## config.mk

```make
export PLATFORM = asap7
export DESIGN_NAME = uart_tx_scheduler
export DESIGN_NICKNAME = d
export VERILOG_FILES = /design/src/rtl/uart_sched_pkg.sv /design/src/rtl/uart_tx_scheduler_rr_arbiter.sv /design/src/rtl/uart_tx_scheduler.sv
export SDC_FILE = /design/constraint.sdc
export NUM_CORES = 1
export LEC_CHECK = 0
export ABC_AREA = 1
export BUFFER_PORTS_ARGS = -buffer_cell BUFx2_ASAP7_75t_R
export CAP_MARGIN = 5
export CORE_MARGIN = 3
export CORE_UTILIZATION = 30
export CORNER = BC
export DETAILED_ROUTE_END_ITERATION = 10
export HOLD_SLACK_MARGIN = 3.0
export SYNTH_ARGS = -nofsm -noshare
export SYNTH_HDL_FRONTEND = slang
export SYNTH_SLANG_ARGS = --single-unit
```

## constraint.sdc

```tcl
# times in ps, capacitances in fF
create_clock -name i_clk -period 330 [get_ports i_clk]
set_input_delay 0 -clock i_clk [delete_from_list [all_inputs] [get_ports i_clk]]
set_output_delay 0 -clock i_clk [all_outputs]
set_load 0.5 [all_outputs]
```

## src/rtl/uart_sched_pkg.sv

```systemverilog
// rtl/uart_sched_pkg.sv - shared constants and state encoding for the uart_tx word scheduler
package uart_sched_pkg;

    localparam int WORD_W               = 32;
    localparam int DEFAULT_BUSY_TIMEOUT = 15;

    typedef enum logic [2:0] {
        ST_IDLE      = 3'd0,
        ST_LATCH     = 3'd1,
        ST_FETCH     = 3'd2,
        ST_START     = 3'd3,
        ST_WAIT_BUSY = 3'd4,
        ST_WAIT_DONE = 3'd5,
        ST_ACK       = 3'd6
    } sched_state_t;

endpackage

```

## src/rtl/uart_tx_scheduler_rr_arbiter.sv

```systemverilog
// rtl/uart_tx_scheduler_rr_arbiter.sv - combinational round-robin first-set scan
//
// Ports:
//   req       : pending request vector
//   rr        : index where the scan starts (highest priority)
//   gnt_valid : at least one request is pending
//   gnt_idx   : first set request found scanning rr, rr+1, ... modulo N_REQ
module rr_arbiter #(
    parameter int N_REQ = 4,
    parameter int IDX_W = 2
) (
    input  logic [N_REQ-1:0] req,
    input  logic [IDX_W-1:0] rr,
    output logic             gnt_valid,
    output logic [IDX_W-1:0] gnt_idx
);

    localparam logic [IDX_W:0] N_L = (IDX_W+1)'(N_REQ);

    // Doubling the vector turns the wrap-around scan into a plain shift:
    // bit i of the shifted vector is request (rr + i) mod N_REQ.
    logic [2*N_REQ-1:0] rotated;
    logic [IDX_W:0]     sum;

    always_comb begin
        gnt_valid = 1'b0;
        gnt_idx   = '0;
        sum       = '0;
        rotated   = {req, req} >> rr;
        for (int i = 0; i < N_REQ; i++) begin
            if (!gnt_valid && rotated[i]) begin
                gnt_valid = 1'b1;
                sum       = {1'b0, rr} + (IDX_W+1)'(i);
                if (sum >= N_L) begin
                    sum = sum - N_L;
                end
                gnt_idx = sum[IDX_W-1:0];
            end
        end
    end

endmodule

```

## src/rtl/uart_tx_scheduler.sv

```systemverilog
// rtl/uart_tx_scheduler.sv - round-robin scheduler sharing one uart_tx word transmitter
//
// Ports:
//   i_clk, _rst   : clock, synchronous active-low reset
//   req, req_data : per-requester level request and 32-bit word (word i at [32i+31:32i])
//   ack           : one-cycle pulse on the granted bit when its word is done or aborted
//   err_timeout   : one-cycle pulse with ack when tx_busy never rose
//   active        : high from LATCH through ACK
//   grant_idx     : current or last granted requester
//   tx_data, tx_fetch, tx_transmit : word and strobes to uart_tx (all registered)
//   tx_busy       : busy from uart_tx
module uart_tx_scheduler
    import uart_sched_pkg::*;
#(
    parameter int N_REQ        = 4,
    parameter int IDX_W        = 2,
    parameter int BUSY_TIMEOUT = DEFAULT_BUSY_TIMEOUT
) (
    input  logic                    i_clk,
    input  logic                    _rst,
    input  logic [N_REQ-1:0]        req,
    input  logic [N_REQ*WORD_W-1:0] req_data,
    output logic [N_REQ-1:0]        ack,
    output logic                    err_timeout,
    output logic                    active,
    output logic [IDX_W-1:0]        grant_idx,
    output logic [WORD_W-1:0]       tx_data,
    output logic                    tx_fetch,
    output logic                    tx_transmit,
    input  logic                    tx_busy
);

    localparam logic [7:0]       TIMEOUT_CNT = 8'(BUSY_TIMEOUT);
    localparam logic [IDX_W-1:0] LAST_IDX    = IDX_W'(N_REQ - 1);

    sched_state_t state, state_nxt;

    logic [IDX_W-1:0]  rr, rr_d;
    logic [7:0]        busy_cnt, busy_cnt_d;
    logic              gnt_valid;
    logic [IDX_W-1:0]  gnt_idx;
    logic [WORD_W-1:0] win_word;
    logic [N_REQ-1:0]  grant_onehot;
    logic              busy_expired;

    logic [N_REQ-1:0]  ack_d;
    logic              err_timeout_d;
    logic              active_d;
    logic [IDX_W-1:0]  grant_idx_d;
    logic [WORD_W-1:0] tx_data_d;
    logic              tx_fetch_d;
    logic              tx_transmit_d;

    rr_arbiter #(
        .N_REQ (N_REQ),
        .IDX_W (IDX_W)
    ) u_arb (
        .req       (req),
        .rr        (rr),
        .gnt_valid (gnt_valid),
        .gnt_idx   (gnt_idx)
    );

    always_comb begin
        win_word     = '0;
        grant_onehot = '0;
        for (int i = 0; i < N_REQ; i++) begin
            if (gnt_idx == IDX_W'(i)) begin
                win_word = req_data[i*WORD_W +: WORD_W];
            end
            grant_onehot[i] = (grant_idx == IDX_W'(i));
        end
    end

    // Busy has priority over the timeout on the same edge.
    assign busy_expired = !tx_busy && (busy_cnt == TIMEOUT_CNT);

    always_ff @(posedge i_clk) begin
        if (!_rst) begin
            state <= ST_IDLE;
        end else begin
            state <= state_nxt;
        end
    end

    always_comb begin
        state_nxt = state;
        case (state)
            ST_IDLE:      if (gnt_valid) state_nxt = ST_LATCH;
            ST_LATCH:     state_nxt = ST_FETCH;
            ST_FETCH:     state_nxt = ST_START;
            ST_START:     state_nxt = ST_WAIT_BUSY;
            ST_WAIT_BUSY: begin
                if (tx_busy) begin
                    state_nxt = ST_WAIT_DONE;
                end else if (busy_expired) begin
                    state_nxt = ST_ACK;
                end
            end
            // Frame length depends on baud, so no timeout here.
            ST_WAIT_DONE: if (!tx_busy) state_nxt = ST_ACK;
            ST_ACK:       state_nxt = ST_IDLE;
            default:      state_nxt = ST_IDLE;
        endcase
    end

    // Next values for the registered outputs; every output leaves a flop.
    always_comb begin
        tx_data_d     = tx_data;
        grant_idx_d   = grant_idx;
        active_d      = active;
        rr_d          = rr;
        busy_cnt_d    = busy_cnt;
        tx_fetch_d    = 1'b0;
        tx_transmit_d = 1'b0;
        ack_d         = '0;
        err_timeout_d = 1'b0;
        case (state)
            ST_IDLE: begin
                if (gnt_valid) begin
                    tx_data_d   = win_word;
                    grant_idx_d = gnt_idx;
                    active_d    = 1'b1;
                end
            end
            ST_LATCH: tx_fetch_d    = 1'b1;
            ST_FETCH: tx_transmit_d = 1'b1;
            ST_START: busy_cnt_d    = '0;
            ST_WAIT_BUSY: begin
                if (!tx_busy) begin
                    if (busy_expired) begin
                        ack_d         = grant_onehot;
                        err_timeout_d = 1'b1;
                    end else if (busy_cnt != 8'hFF) begin
                        busy_cnt_d = busy_cnt + 8'd1;
                    end
                end
            end
            ST_WAIT_DONE: begin
                if (!tx_busy) begin
                    ack_d = grant_onehot;
                end
            end
            ST_ACK: begin
                active_d = 1'b0;
                rr_d     = (grant_idx == LAST_IDX) ? '0 : grant_idx + 1'b1;
            end
            default: ;
        endcase
    end

    always_ff @(posedge i_clk) begin
        if (!_rst) begin
            tx_data     <= '0;
            tx_fetch    <= 1'b0;
            tx_transmit <= 1'b0;
            ack         <= '0;
            err_timeout <= 1'b0;
            active      <= 1'b0;
            grant_idx   <= '0;
            rr          <= '0;
            busy_cnt    <= '0;
        end else begin
            tx_data     <= tx_data_d;
            tx_fetch    <= tx_fetch_d;
            tx_transmit <= tx_transmit_d;
            ack         <= ack_d;
            err_timeout <= err_timeout_d;
            active      <= active_d;
            grant_idx   <= grant_idx_d;
            rr          <= rr_d;
            busy_cnt    <= busy_cnt_d;
        end
    end

endmodule
```

=== Yosys cells after proc, flatten, opt, wreduce, memory -nomap -nowiden ===
Cells that the tools add are included.
Widths: inputs -> output; s select.

* Eq/ne operators: 20
* Muxes and demuxes: 35
* $add $sub $neg: 9
* $lt $le $gt $ge: 4
* Reductions and logical operators: 18
* Bitwise operators: 2
* Shifts and indexed selects: 1

{| class="wikitable"
|+ Operators by type and width
! cell !! number
|-
| $mux 32 || 4
|-
| $mux 8 || 3
|-
| $mux 2 || 9
|-
| $pmux 3 s6 || 1
|-
| $pmux 8 s2 || 1
|-
| $mux 3 || 4
|-
| $mux 4 || 3
|-
| $ne 2x2->1 const B || 5
|-
| $eq 3x3->1 const B || 3
|-
| $ge 3x3->1 const B || 3
|-
| $add 8x1->8 const B || 1
|-
| $eq 2x2->1 const B || 4
|-
| $eq 8x4->1 const B || 1
|-
| $mux 1 || 8
|-
| $ne 8x8->1 const B || 1
|-
| $pmux 4 s2 || 1
|-
| $shr 8x2->4 || 1
|-
| $sub 2x1->2 const B || 4
|-
| $add 2x2->3 const B || 2
|-
| $eq 3x2->1 const B || 2
|-
| $eq 2x1->1 const B || 2
|-
| $logic_and 1x1->1 || 4
|-
| $logic_not 1->1 || 4
|-
| $logic_not 2->1 || 2
|-
| other kinds (13) || 16
|}

* Output and inout port bits: 42
* Flip-flop bits (word level): 55
* Word-level logic and storage cells: 99

=== Logic depth before layout (Yosys ltp) ===
Gate-level depths: netlist of the first run.

* Word-level depth: 16
* Mapped depth: 15
* Depth with buffers taken out: 12

=== Modules after synthesis ===
A second synthesis of the first run with hierarchy kept.

* Cells, all modules: 505
* Area total of the unflattened synthesis: 59.093 um^2

{| class="wikitable"
|+ By module, submodules not included
! module !! area each (um^2) !! instances !! cells each
|-
| uart_tx_scheduler || 52.867 || 1 || 447
|-
| rr_arbiter || 6.226 || 1 || 58
|}

=== Least setup slack after synthesis of the first run ===
OpenSTA, ideal clock, no wires.

* Path kind: register -> register
* Start point: register rr[0]
* End point: register tx_data[11]
* Stages on the path, launching flop included: 14
* Setup slack: 83.6 ps
* Buffers on the path: 4
* Data arrival time: 231.0 ps
* Cells stage by stage: DFFHQNx1 -> BUFx6f -> BUFx6f -> AND2x2 -> OAI21x1 -> NAND2x2 -> NOR2x1 -> NOR2x1 -> AOI21x1 -> BUFx3 -> BUFx3 -> AND3x1 -> NOR2x1 -> AOI21x1

* Cells in the longest elaborated chain, start to end: 16

{| class="wikitable"
|+ RTL lines
! item !! RTL line !! source
|-
| from (decl) || uart_tx_scheduler.sv:38 || <nowiki>logic [IDX_W-1:0] rr, rr_d;</nowiki>
|-
| from (signal assigned) || uart_tx_scheduler.sv:171 || <nowiki>rr <= rr_d;</nowiki>
|-
| parallel branches: the longest is 16 deep, another holds $add 2x1->3 || - ||
|-
| to (signal assigned) || uart_tx_scheduler.sv:164 || <nowiki>tx_data <= tx_data_d;</nowiki>
|-
| to (decl) || uart_tx_scheduler.sv:27 || <nowiki>output logic [WORD_W-1:0] tx_data,</nowiki>
|}

Parallel ways; which one is timed is not known.
A chain may end at the register's enable or synchronous reset.

=== Worst setup path in the final report of the first run ===
* Start point: register rr[0]
* End point: register tx_data[17]

Same word-level chain as after synthesis.

==> results.json, run 1 <==
{
  "max_stage_delay_ps": 42,
  "fin_cells": 1126,
  "setup_violations": 0,
  "hold_viol": 0,
  "clk-insertion-delay-late_ps": 49,
  "final_nets": 1150,
  "rows": 55,
  "die_x_microns": 21.18,
  "syn-instance-count": 598,
  "grt_use_total_pct": 5.857,
  "crit_arrival_ps": 357,
  "reg2reg_slack_ps": 14,
  "reg2reg_to": "tx_data[17]",
  "ant_nets": 0,
  "final_cell_area_sq_um": 103.8,
  "worst_slew_margin_rel_pct": 65.90,
  "mappedNetlistArea_sq_um": 69.14,
  "num-fill-cells": 1128,
  "grt_max_degree": 51,
  "fin_crit_ps": 316.0,
  "post-route-period-util_pct": 95.77,
  "worstPathCellList": "BUFx4f > INVx4 > NAND2x1 > NAND2x1 > NOR2x1 > INVx1 > NOR3x1 > NOR2x1 > NAND2x2 > BUFx10 > AND3x1 > NOR2x1 > BUFx2 > AOI21x1 > BUFx2 > BUFx2",
  "min_from": "req_data[111]",
  "io_pins": 177,
  "yosys_warnings": 1,
  "dieArea_sq_um": 448.6,
  "grt_overflow": 0,
  "min_path_cells": 7,
  "clkTransAtPathRegs_ps": 29,
  "min_to": "tx_data[15]",
  "routabilityCongestion": 0.5290,
  "tns_ps": 0,
  "crit_fanout": 26,
  "postSynthAreaPerCell_sq_um": 0.1156,
  "slew_violations": 0,
  "routed_wl_microns": 2327,
  "dieHeight_microns": 21.18,
  "min_path_type": "primary input to flop",
  "placed_cell_area_sq_um": 83.37,
  "cts.sink_count": 55,
  "peakVddDrop_mv": 3.103,
  "start_kind": "flop",
  "yosys.area.top_type": "DFFHQNx1",
  "critPathKind": "flop to flop",
  "drt-pass1-iter-count": 4,
  "drc": 0,
  "synthDistinctLibCells": 28,
  "worstRegToRegCells": 16,
  "crit_slowest_cell": "DFFHQNx1",
  "drtIter0Drc": 84,
  "fin_skew_ps": 5.457,
  "coreArea_sq_um": 224.5,
  "start_util_pct": 30.79,
  "antennaDiodeCount": 0,
  "tightest_slew_ps": 109.1,
  "ys_ff_latch": 55,
  "grt_pass1_vias": 6072,
  "ys_seq_area_share_pct": 23.20,
  "regArea_sq_um": 16.04,
  "rsz0062_at_grt": "false",
  "numCtsBuffers": 5,
  "num_vias": 6802,
  "status": "finished clean",
  "area_growth_syn_to_layout_pct": 50.11,
  "cts_tree": "built",
  "portBuffers": 176,
  "drive_gt1_share_pct": 50.79,
  "clock.fmax_mhz": 3164,
  "htreeDepth": 2,
  "multi_input_area_sq_um": 45.91,
  "cts_root_buffer": "BUFx4",
  "required_ps": 371,
  "grt_pass1_wl_microns": 3308,
  "routed_via_density": 6.041,
  "rr_startpoint": "rr[0]",
  "maxCapViolCount": 0,
  "finalPower_uw": 1081,
  "power_leakage_uw": 0.06250,
  "hpwl_microns": 1757,
  "p_per_area_mw_per_mm2": 10420,
  "synthTopCellsByArea": "DFFHQNx1 23%, NAND3x1 16%, AOI21x1 10%, NAND2x1 8.9%, NOR2x1 8.0%",
  "place_inst": 860,
  "clockBufferDepth": 2,
  "synthesis.nets": 733,
  "hold_slack_ps": 3.612,
  "wl_per_cell_microns": 2.067,
  "cp-end-kind": "flop",
  "yosysTopAreaCellShare_pct": 23.20
}
cell usage after synthesis:
master	number
DFFHQNx1	55
OAI22x1	1
AND3x1	43
NOR2x2	3
BUFx3	5
NAND2x1	70
AND2x2	11
BUFx2	22
BUFx6f	6
OR4x1	1
OA21x2	27
AOI21x1	61
OAI21x1	11
INVx4	1
AOI211x1	1
XOR2x2	7
NAND2x2	5
NAND3x1	68
INVx1	85
AND4x1	1
NOR3x1	6
NOR2x1	63
OA211x2	1
INVx2	1
AO22x1	1
AND2x4	1
BUFx4f	5
AO21x1	36
power breakdown:
| part | internal [uW] | total (uW) | switching (uW) |
|---|---|---|---|
| Combinational | 301 | 583 | 282 |
| Clock | 63.1 | 158 | 94.6 |
| Sequential | 314 | 341 | 26.9 |
layer usage:
metal / wire [microns] / GRT usage, % / vias up / part of all wire [%]
M4: 249 / 2.879 / 179 / 11
M3: 998 / 10.42 / 369 / 43
M7: 0 / 0 / - / 0
M2: 801 / 11.25 / 3484 / 34
M5: 277 / 4.464 / 4 / 12
M1: - / - / 2766 / -
M6: 0 / 0 / 0 / 0
worst max-delay path, delay by kind of cell, from the launching register on:
kind,cells,cell delay (ps)
AO/OA/AOI/OAI,1,8
buffers and inverters,7,120
flip-flops,1,42
AND/OR/NAND/NOR,8,124
worst max-delay path by stage:
stage | startpoint | endpoint | slack (ps) | cells past startpoint
6_report | rr[0] | tx_data[17] | 14 | 16
5_1_grt | rr[0] | tx_data[12] | 0.4 | 15
4_1_cts | rr[0] | tx_data[0] | 5 | 14
3_5_place_dp | rr[0] | tx_data[27] | 35 | 12
3_3_place_gp | rr[0] | tx_data[2] | 37 | 12
2_1_floorplan | rr[0] | tx_data[11] | 84 | 13
area by class of cell:
type,count,area share (%)
multi-input combinational,418,44.24
timing repair buffer,448,32.37
sequential,55,15.45
inverter,87,3.723
tap,110,3.091
clock buffer,6,0.7165
clock inverter,2,0.4074
placed cells by master, fill, tap and decap left out, types with 4 or more instances in the layout:
| cell | n |
|---|---|
| OAI21x1 | 11 |
| NAND2x2 | 7 |
| NAND2x1 | 68 |
| NOR2x1 | 62 |
| NOR3x1 | 6 |
| AND3x1 | 43 |
| BUFx3 | 17 |
| BUFx4 | 5 |
| XOR2x2 | 7 |
| DFFHQNx1 | 55 |
| NOR2x2 | 4 |
| NAND3x1 | 68 |
| AND2x2 | 11 |
| OA21x2 | 27 |
| BUFx6f | 7 |
| INVx1 | 85 |
| BUFx2 | 422 |
| AO21x1 | 36 |
| AOI21x1 | 61 |
registers in the layout (all words and copies together), names as in the netlist:
name         flops
err_timeout      1
tx_fetch         1
active           1
state            3
rr               2
busy_cnt         8
ack              4
tx_transmit      1
grant_idx        2
tx_data         32
logic make-up after synthesis:
group                  share of synthesized area, %
AO/OA/AOI/OAI                                 21.51
XOR/XNOR                                      1.624
buffers and inverters                         10.65
flip-flops                                    23.20
AND/OR/NAND/NOR                               43.02
through the flow:
step                      utilization [%]  worst slack, ps
after floorplan                         -            83.59
after global placement              37.13            37.21
after detailed placement            37.13            34.74
after CTS                           43.36            5.465
after global routing                46.22           0.4296
final                               46.22            13.95
timing repair:
action / CTS / global route
endpoints found under the hold margin: 49 / 23
endpoints found under the setup margin: 0 / 18
setup buffers: 0 / 12
resized for setup: 0 / 4
hold buffers: 176 / 70
Note: power is estimated with default switching activity, not from simulation.
==> run 2, diff against run 1 <==
Settings changed: BUFFER_PORTS_ARGS -buffer_cell BUFx2_ASAP7_75t_R to -buffer_cell BUFx4_ASAP7_75t_R.
==> run 2 against run 1 <==
  * Routed wire length up 1.6%
  * Setup slack worse by 2.5 ps
  * Final cell count down 2.0%
  * Sequential power about the same
  * Sequential cell count unchanged
  * Register-to-register slack worse by 2 ps
  * Total power up 4.5%
  * Die area unchanged
  * Clock skew down 1.6 ps
  * Largest power group unchanged
==> results.json, run 2 (synthesis gave the netlist of run 1 again) <==
{
  "dr_wl_m4_microns": 231,
  "cp-end-kind": "flop",
  "tns_ps": 0,
  "rr_startpoint": "rr[0]",
  "drive_gt1_share_pct": 49.55,
  "status": "finished clean",
  "regMostFlops": "tx_data",
  "cts_root_buffer": "BUFx4",
  "reg2reg_slack_ps": 11,
  "endpoint": "tx_data[10]",
  "grt_overflow": 0,
  "post-route-period-util_pct": 96.52,
  "fin_crit_ps": 318.5,
  "final_common_cell": "BUFx2",
  "worst_slew_margin_rel_pct": 71.16,
  "fin_skew_ps": 3.903,
  "grt_use_total_pct": 6.068,
  "p_per_area_mw_per_mm2": 10530,
  "grt_pass1_wl_microns": 3443,
  "min_path_type": "primary input to flop",
  "largest_reg_flops": 32,
  "portBuffers": 176,
  "rows": 55,
  "dieArea_sq_um": 448.6,
  "peakVddDrop_mv": 3.579,
  "maxCapViolCount": 0,
  "hold_viol": 0,
  "pwr-share-clk_pct": 16.3,
  "grt_max_degree": 51,
  "cp-startpoint": "rr[0]",
  "routed_via_density": 6.007,
  "swShare_pct": 35.64,
  "num_vias": 6626,
  "antennaDiodeCount": 0,
  "critPathKind": "flop to flop",
  "topRoutingLayerUsed": "M5",
  "io_pins": 177,
  "grt_pass1_vias": 6232,
  "seqPwrFrac_pct": 30.1,
  "wl_per_cell_microns": 2.143,
  "combPwrFrac_pct": 53.6,
  "wl_m2_microns": 814,
  "dieHeight_microns": 21.18,
  "crit_fanout": 35,
  "ant_nets": 0,
  "area_growth_syn_to_layout_pct": 55.19,
  "tightest_slew_ps": 92.28,
  "clkTransAtPathRegs_ps": 27,
  "reg2reg_to": "tx_data[10]",
  "start_util_pct": 30.79,
  "hpwl_microns": 1755,
  "clockBufferDepth": 2,
  "routed_wl_microns": 2364,
  "switchingPower_uw": 402.8,
  "required_ps": 379,
  "drc": 0,
  "power.internal_uw": 727.3,
  "fin_util_pct": 47.79,
  "num-fill-cells": 1164,
  "final_cell_mix": "222 x BUFx2, 181 x BUFx4, 85 x INVx1",
  "clk-insertion-delay-late_ps": 48,
  "dp_slack_ps": 13.69,
  "cts_tree": "built",
  "min_from": "req_data[33]",
  "worstRegToRegCells": 13,
  "numCtsBuffers": 5,
  "final_nets": 1127,
  "routabilityCongestion": 0.5427,
  "start_kind": "flop",
  "htreeDepth": 2,
  "drtIter0Drc": 88,
  "reg_top3": "tx_data (32), busy_cnt (8), ack (4)",
  "wl_m3_microns": 1027,
  "die_x_microns": 21.18,
  "crit_arrival_ps": 367,
  "power_leakage_uw": 0.06710,
  "drt-pass1-iter-count": 2,
  "clock.fmax_mhz": 3140,
  "finalWorstSetupSlack_ps": 11.49,
  "coreArea_sq_um": 224.5,
  "setup_violations": 0,
  "slew_violations": 0,
  "cts.sink_count": 55
}
run 2: cell types whose count changed in the layout (fill, tap and decap cells not counted), sizes merged:
| cell | previous run | this run |
|---|---|---|
| BUF | 454 | 431 |
run 2: stage by stage:
stage	area (sq um)	hold slack, ps	power [uW]	std cells
6_report	107.3	4.821	1130	1103
5_1_grt	107.3	3.903	1175	1103
4_1_cts	103.0	-9.019	1109	1047
3_5_place_dp	88.68	23.00	840.0	862
3_3_place_gp	88.68	22.69	839.6	862
2_1_floorplan	69.14	4.552	678.7	598
run 2: cell type report:
cell class	instances	area, sq um	area share [%]
clock buffers	6	0.9477	0.8833
repair buffers	425	36.92	34.41
well taps	110	3.208	2.990
inverters	87	3.864	3.601
clock inverters	2	0.4666	0.4348
multi-input cells	418	45.85	42.74
flip-flops and latches	55	16.04	14.95
run 2: critical path, stage by stage (launching register included):
cell and delay (ps):
DFFHQNx1 39, BUFx3 30, INVx4 18, NOR2x1 19
OAI21x1 13, NAND2x2 21, NOR2x1 16, INVx1 11
AOI21x1 11, BUFx6f 24, NAND2x1 46, OA21x2 27
AOI21x1 8, BUFx2 14
run 2: worst min path at each step:
| stage | endpoint | slack, ps | depth (start not counted) |
|---|---|---|---|
| after CTS | tx_data[10] | -9 | 5 |
| final | tx_data[1] | 5 | 6 |
| after global placement | tx_data[24] | 23 | 3 |
| after floorplan | tx_data[0] | 5 | 2 |
| after global routing | tx_data[1] | 4 | 6 |
| after detailed placement | tx_data[23] | 23 | 3 |
run 2: what timing repair did:
item	4_1_cts	5_1_grt
hold buffers	177	45
setup buffers	0	11
setup endpoints to repair	0	21
gates resized for setup	0	1
hold endpoints to repair	50	23
run 2: power groups by stage:
stage          clock (uW)  sequential [uW]  combinational [uW]
6_report              184              340                 606
5_1_grt               196              343                 636
2_1_floorplan           0              345                 333
4_1_cts               189              340                 580
3_3_place_gp            0              350                 489
3_5_place_dp            0              351                 489
run 2: routing by layer:
layer	vias to the layer above	GRT usage (%)
M4	166	2.999
M2	3382	11.34
M6	0	0
M3	358	10.98
M7	-	0
M5	0	4.753
M1	2720	-
==> run 3, diff against run 2 <==
Settings changed: CELL_PAD_IN_SITES_DETAIL_PLACEMENT set to 0, CELL_PAD_IN_SITES_GLOBAL_PLACEMENT set to 2, PLACE_DENSITY_LB_ADDON set to 0.1.
==> run 3 against run 2 <==
  * Hold slack improved by 0.76 ps
  * Setup slack improved by 4.1 ps
  * Design area decreased by 3.5%
==> results.json, run 3 (synthesis gave the netlist of run 1 again) <==
{
  "status": "finished clean",
  "clkTransAtPathRegs_ps": 25,
  "start_util_pct": 30.79,
  "die_x_microns": 21.18,
  "final_cell_mix": "190 x BUFx2, 181 x BUFx4, 85 x INVx1",
  "multi_input_area_sq_um": 45.80,
  "cts_resized": 0,
  "grt_use_total_pct": 6.098,
  "rows": 55,
  "drt-pass1-iter-count": 3,
  "coreArea_sq_um": 224.5,
  "setup_violations": 0,
  "final_common_cell": "BUFx2",
  "tightest_slew_ps": 105.8,
  "cts_root_buffer": "BUFx4",
  "clock.fmax_mhz": 3180,
  "post-route-period-util_pct": 95.29,
  "finalPower_uw": 1109,
  "clk-insertion-delay-late_ps": 47,
  "max_stage_delay_ps": 38,
  "final_cell_area_sq_um": 103.5,
  "regMostFlops": "tx_data",
  "drive_gt1_share_pct": 47.16,
  "cts_tree": "built",
  "num_vias": 6253,
  "grt_max_degree": 34,
  "dieHeight_microns": 21.18,
  "cp-end-kind": "flop",
  "fin_skew_ps": 3.746,
  "routed_via_density": 5.899,
  "cts_setup_buffers": 0,
  "crit_slowest_cell": "BUFx3",
  "cts.sink_count": 55,
  "postCtsHoldBufs": 176,
  "hpwl_microns": 1813,
  "io_pins": 177,
  "critPathKind": "flop to flop",
  "antennaDiodeCount": 0,
  "grt_pass1_vias": 6269,
  "crit_arrival_ps": 355,
  "largest_reg_flops": 32,
  "placed_cell_area_sq_um": 88.50,
  "crit_buf_inv": 6,
  "slew_violations": 0,
  "numCtsBuffers": 5,
  "clockBufferDepth": 2,
  "start_kind": "flop",
  "maxCapViolCount": 0,
  "power_leakage_uw": 0.06440,
  "p_per_area_mw_per_mm2": 10710,
  "path_delay_family": "buffers and inverters",
  "htreeDepth": 2,
  "tns_ps": 0,
  "area_growth_syn_to_layout_pct": 49.70,
  "wl_per_cell_microns": 2.155,
  "grt_overflow": 0,
  "ant_nets": 0,
  "grt_pass1_wl_microns": 3451,
  "regArea_sq_um": 16.04,
  "fin_crit_ps": 314.5,
  "routed_wl_microns": 2284,
  "routabilityCongestion": 0.5252,
  "num-fill-cells": 1253,
  "peakVddDrop_mv": 3.055,
  "rsz0062_at_grt": "false",
  "drtIter0Drc": 86,
  "reg_top3": "tx_data (32), busy_cnt (8), ack (4)",
  "min_path_type": "primary input to flop",
  "hold_viol": 0,
  "worst_slew_margin_rel_pct": 66.95,
  "drc": 0,
  "portBuffers": 176,
  "required_ps": 371,
  "final_nets": 1084,
  "crit_fanout": 21,
  "dieArea_sq_um": 448.6,
  "worstPathCellList": "BUFx3 > INVx4 > NAND2x1 > NAND2x1 > NOR2x2 > NAND2x1 > OAI21x1 > OAI21x1 > BUFx3 > AND3x1 > BUFx2 > NOR2x1 > BUFx2 > AOI21x1 > BUFx2"
}
-- run 3: final timing paths --
check | depth (start not counted) | end | from | slack, ps
worst max-delay path | 15 | tx_data[9] | rr[0] | 16
worst min-delay path | 6 | tx_data[1] | req_data[33] | 6
worst max register to register | 15 | tx_data[9] | rr[0] | 16
worst min register to register | 1 | busy_cnt[7] | busy_cnt[7] | 44
-- run 3: layer usage --
metal / global-route usage, % / vias up / wire, microns
M7: 0 / - / 0
M6: 0 / 0 / 0
M5: 3.468 / 2 / 208
M4: 3.708 / 119 / 279
M3: 10.89 / 280 / 964
M2: 12.07 / 3218 / 833
M1: - / 2634 / -
-- run 3: final cells by class --
class	instances	area share [%]
tap	110	3.099
timing repair buffer	382	32.31
inverter	87	3.733
sequential	55	15.50
clock inverter	2	0.1972
clock buffer	6	0.9156
multi-input combinational	418	44.25
-- run 3: worst min-delay path: stages --
cell and delay, ps:
BUFx2 11, BUFx4 17, INVx1 5, OA21x2 15, AOI21x1 6, BUFx2 12
-- run 3: metrics by stage --
stage	std cells	worst slack, ps	hold WS [ps]	utilization (%)
final	1060	15.54	5.586	46.10
after global routing	1060	2.525	4.174	46.10
after CTS	1046	17.56	-7.124	45.64
after detailed placement	862	42.90	23.00	39.42
after global placement	862	44.44	22.50	39.42
after floorplan	598	83.59	4.552	-
-- run 3: where the power goes --
group          internal [uW]  switching [uW]
logic                    318             274
registers                314            26.7
clock network           82.3            94.3
total                    714             395
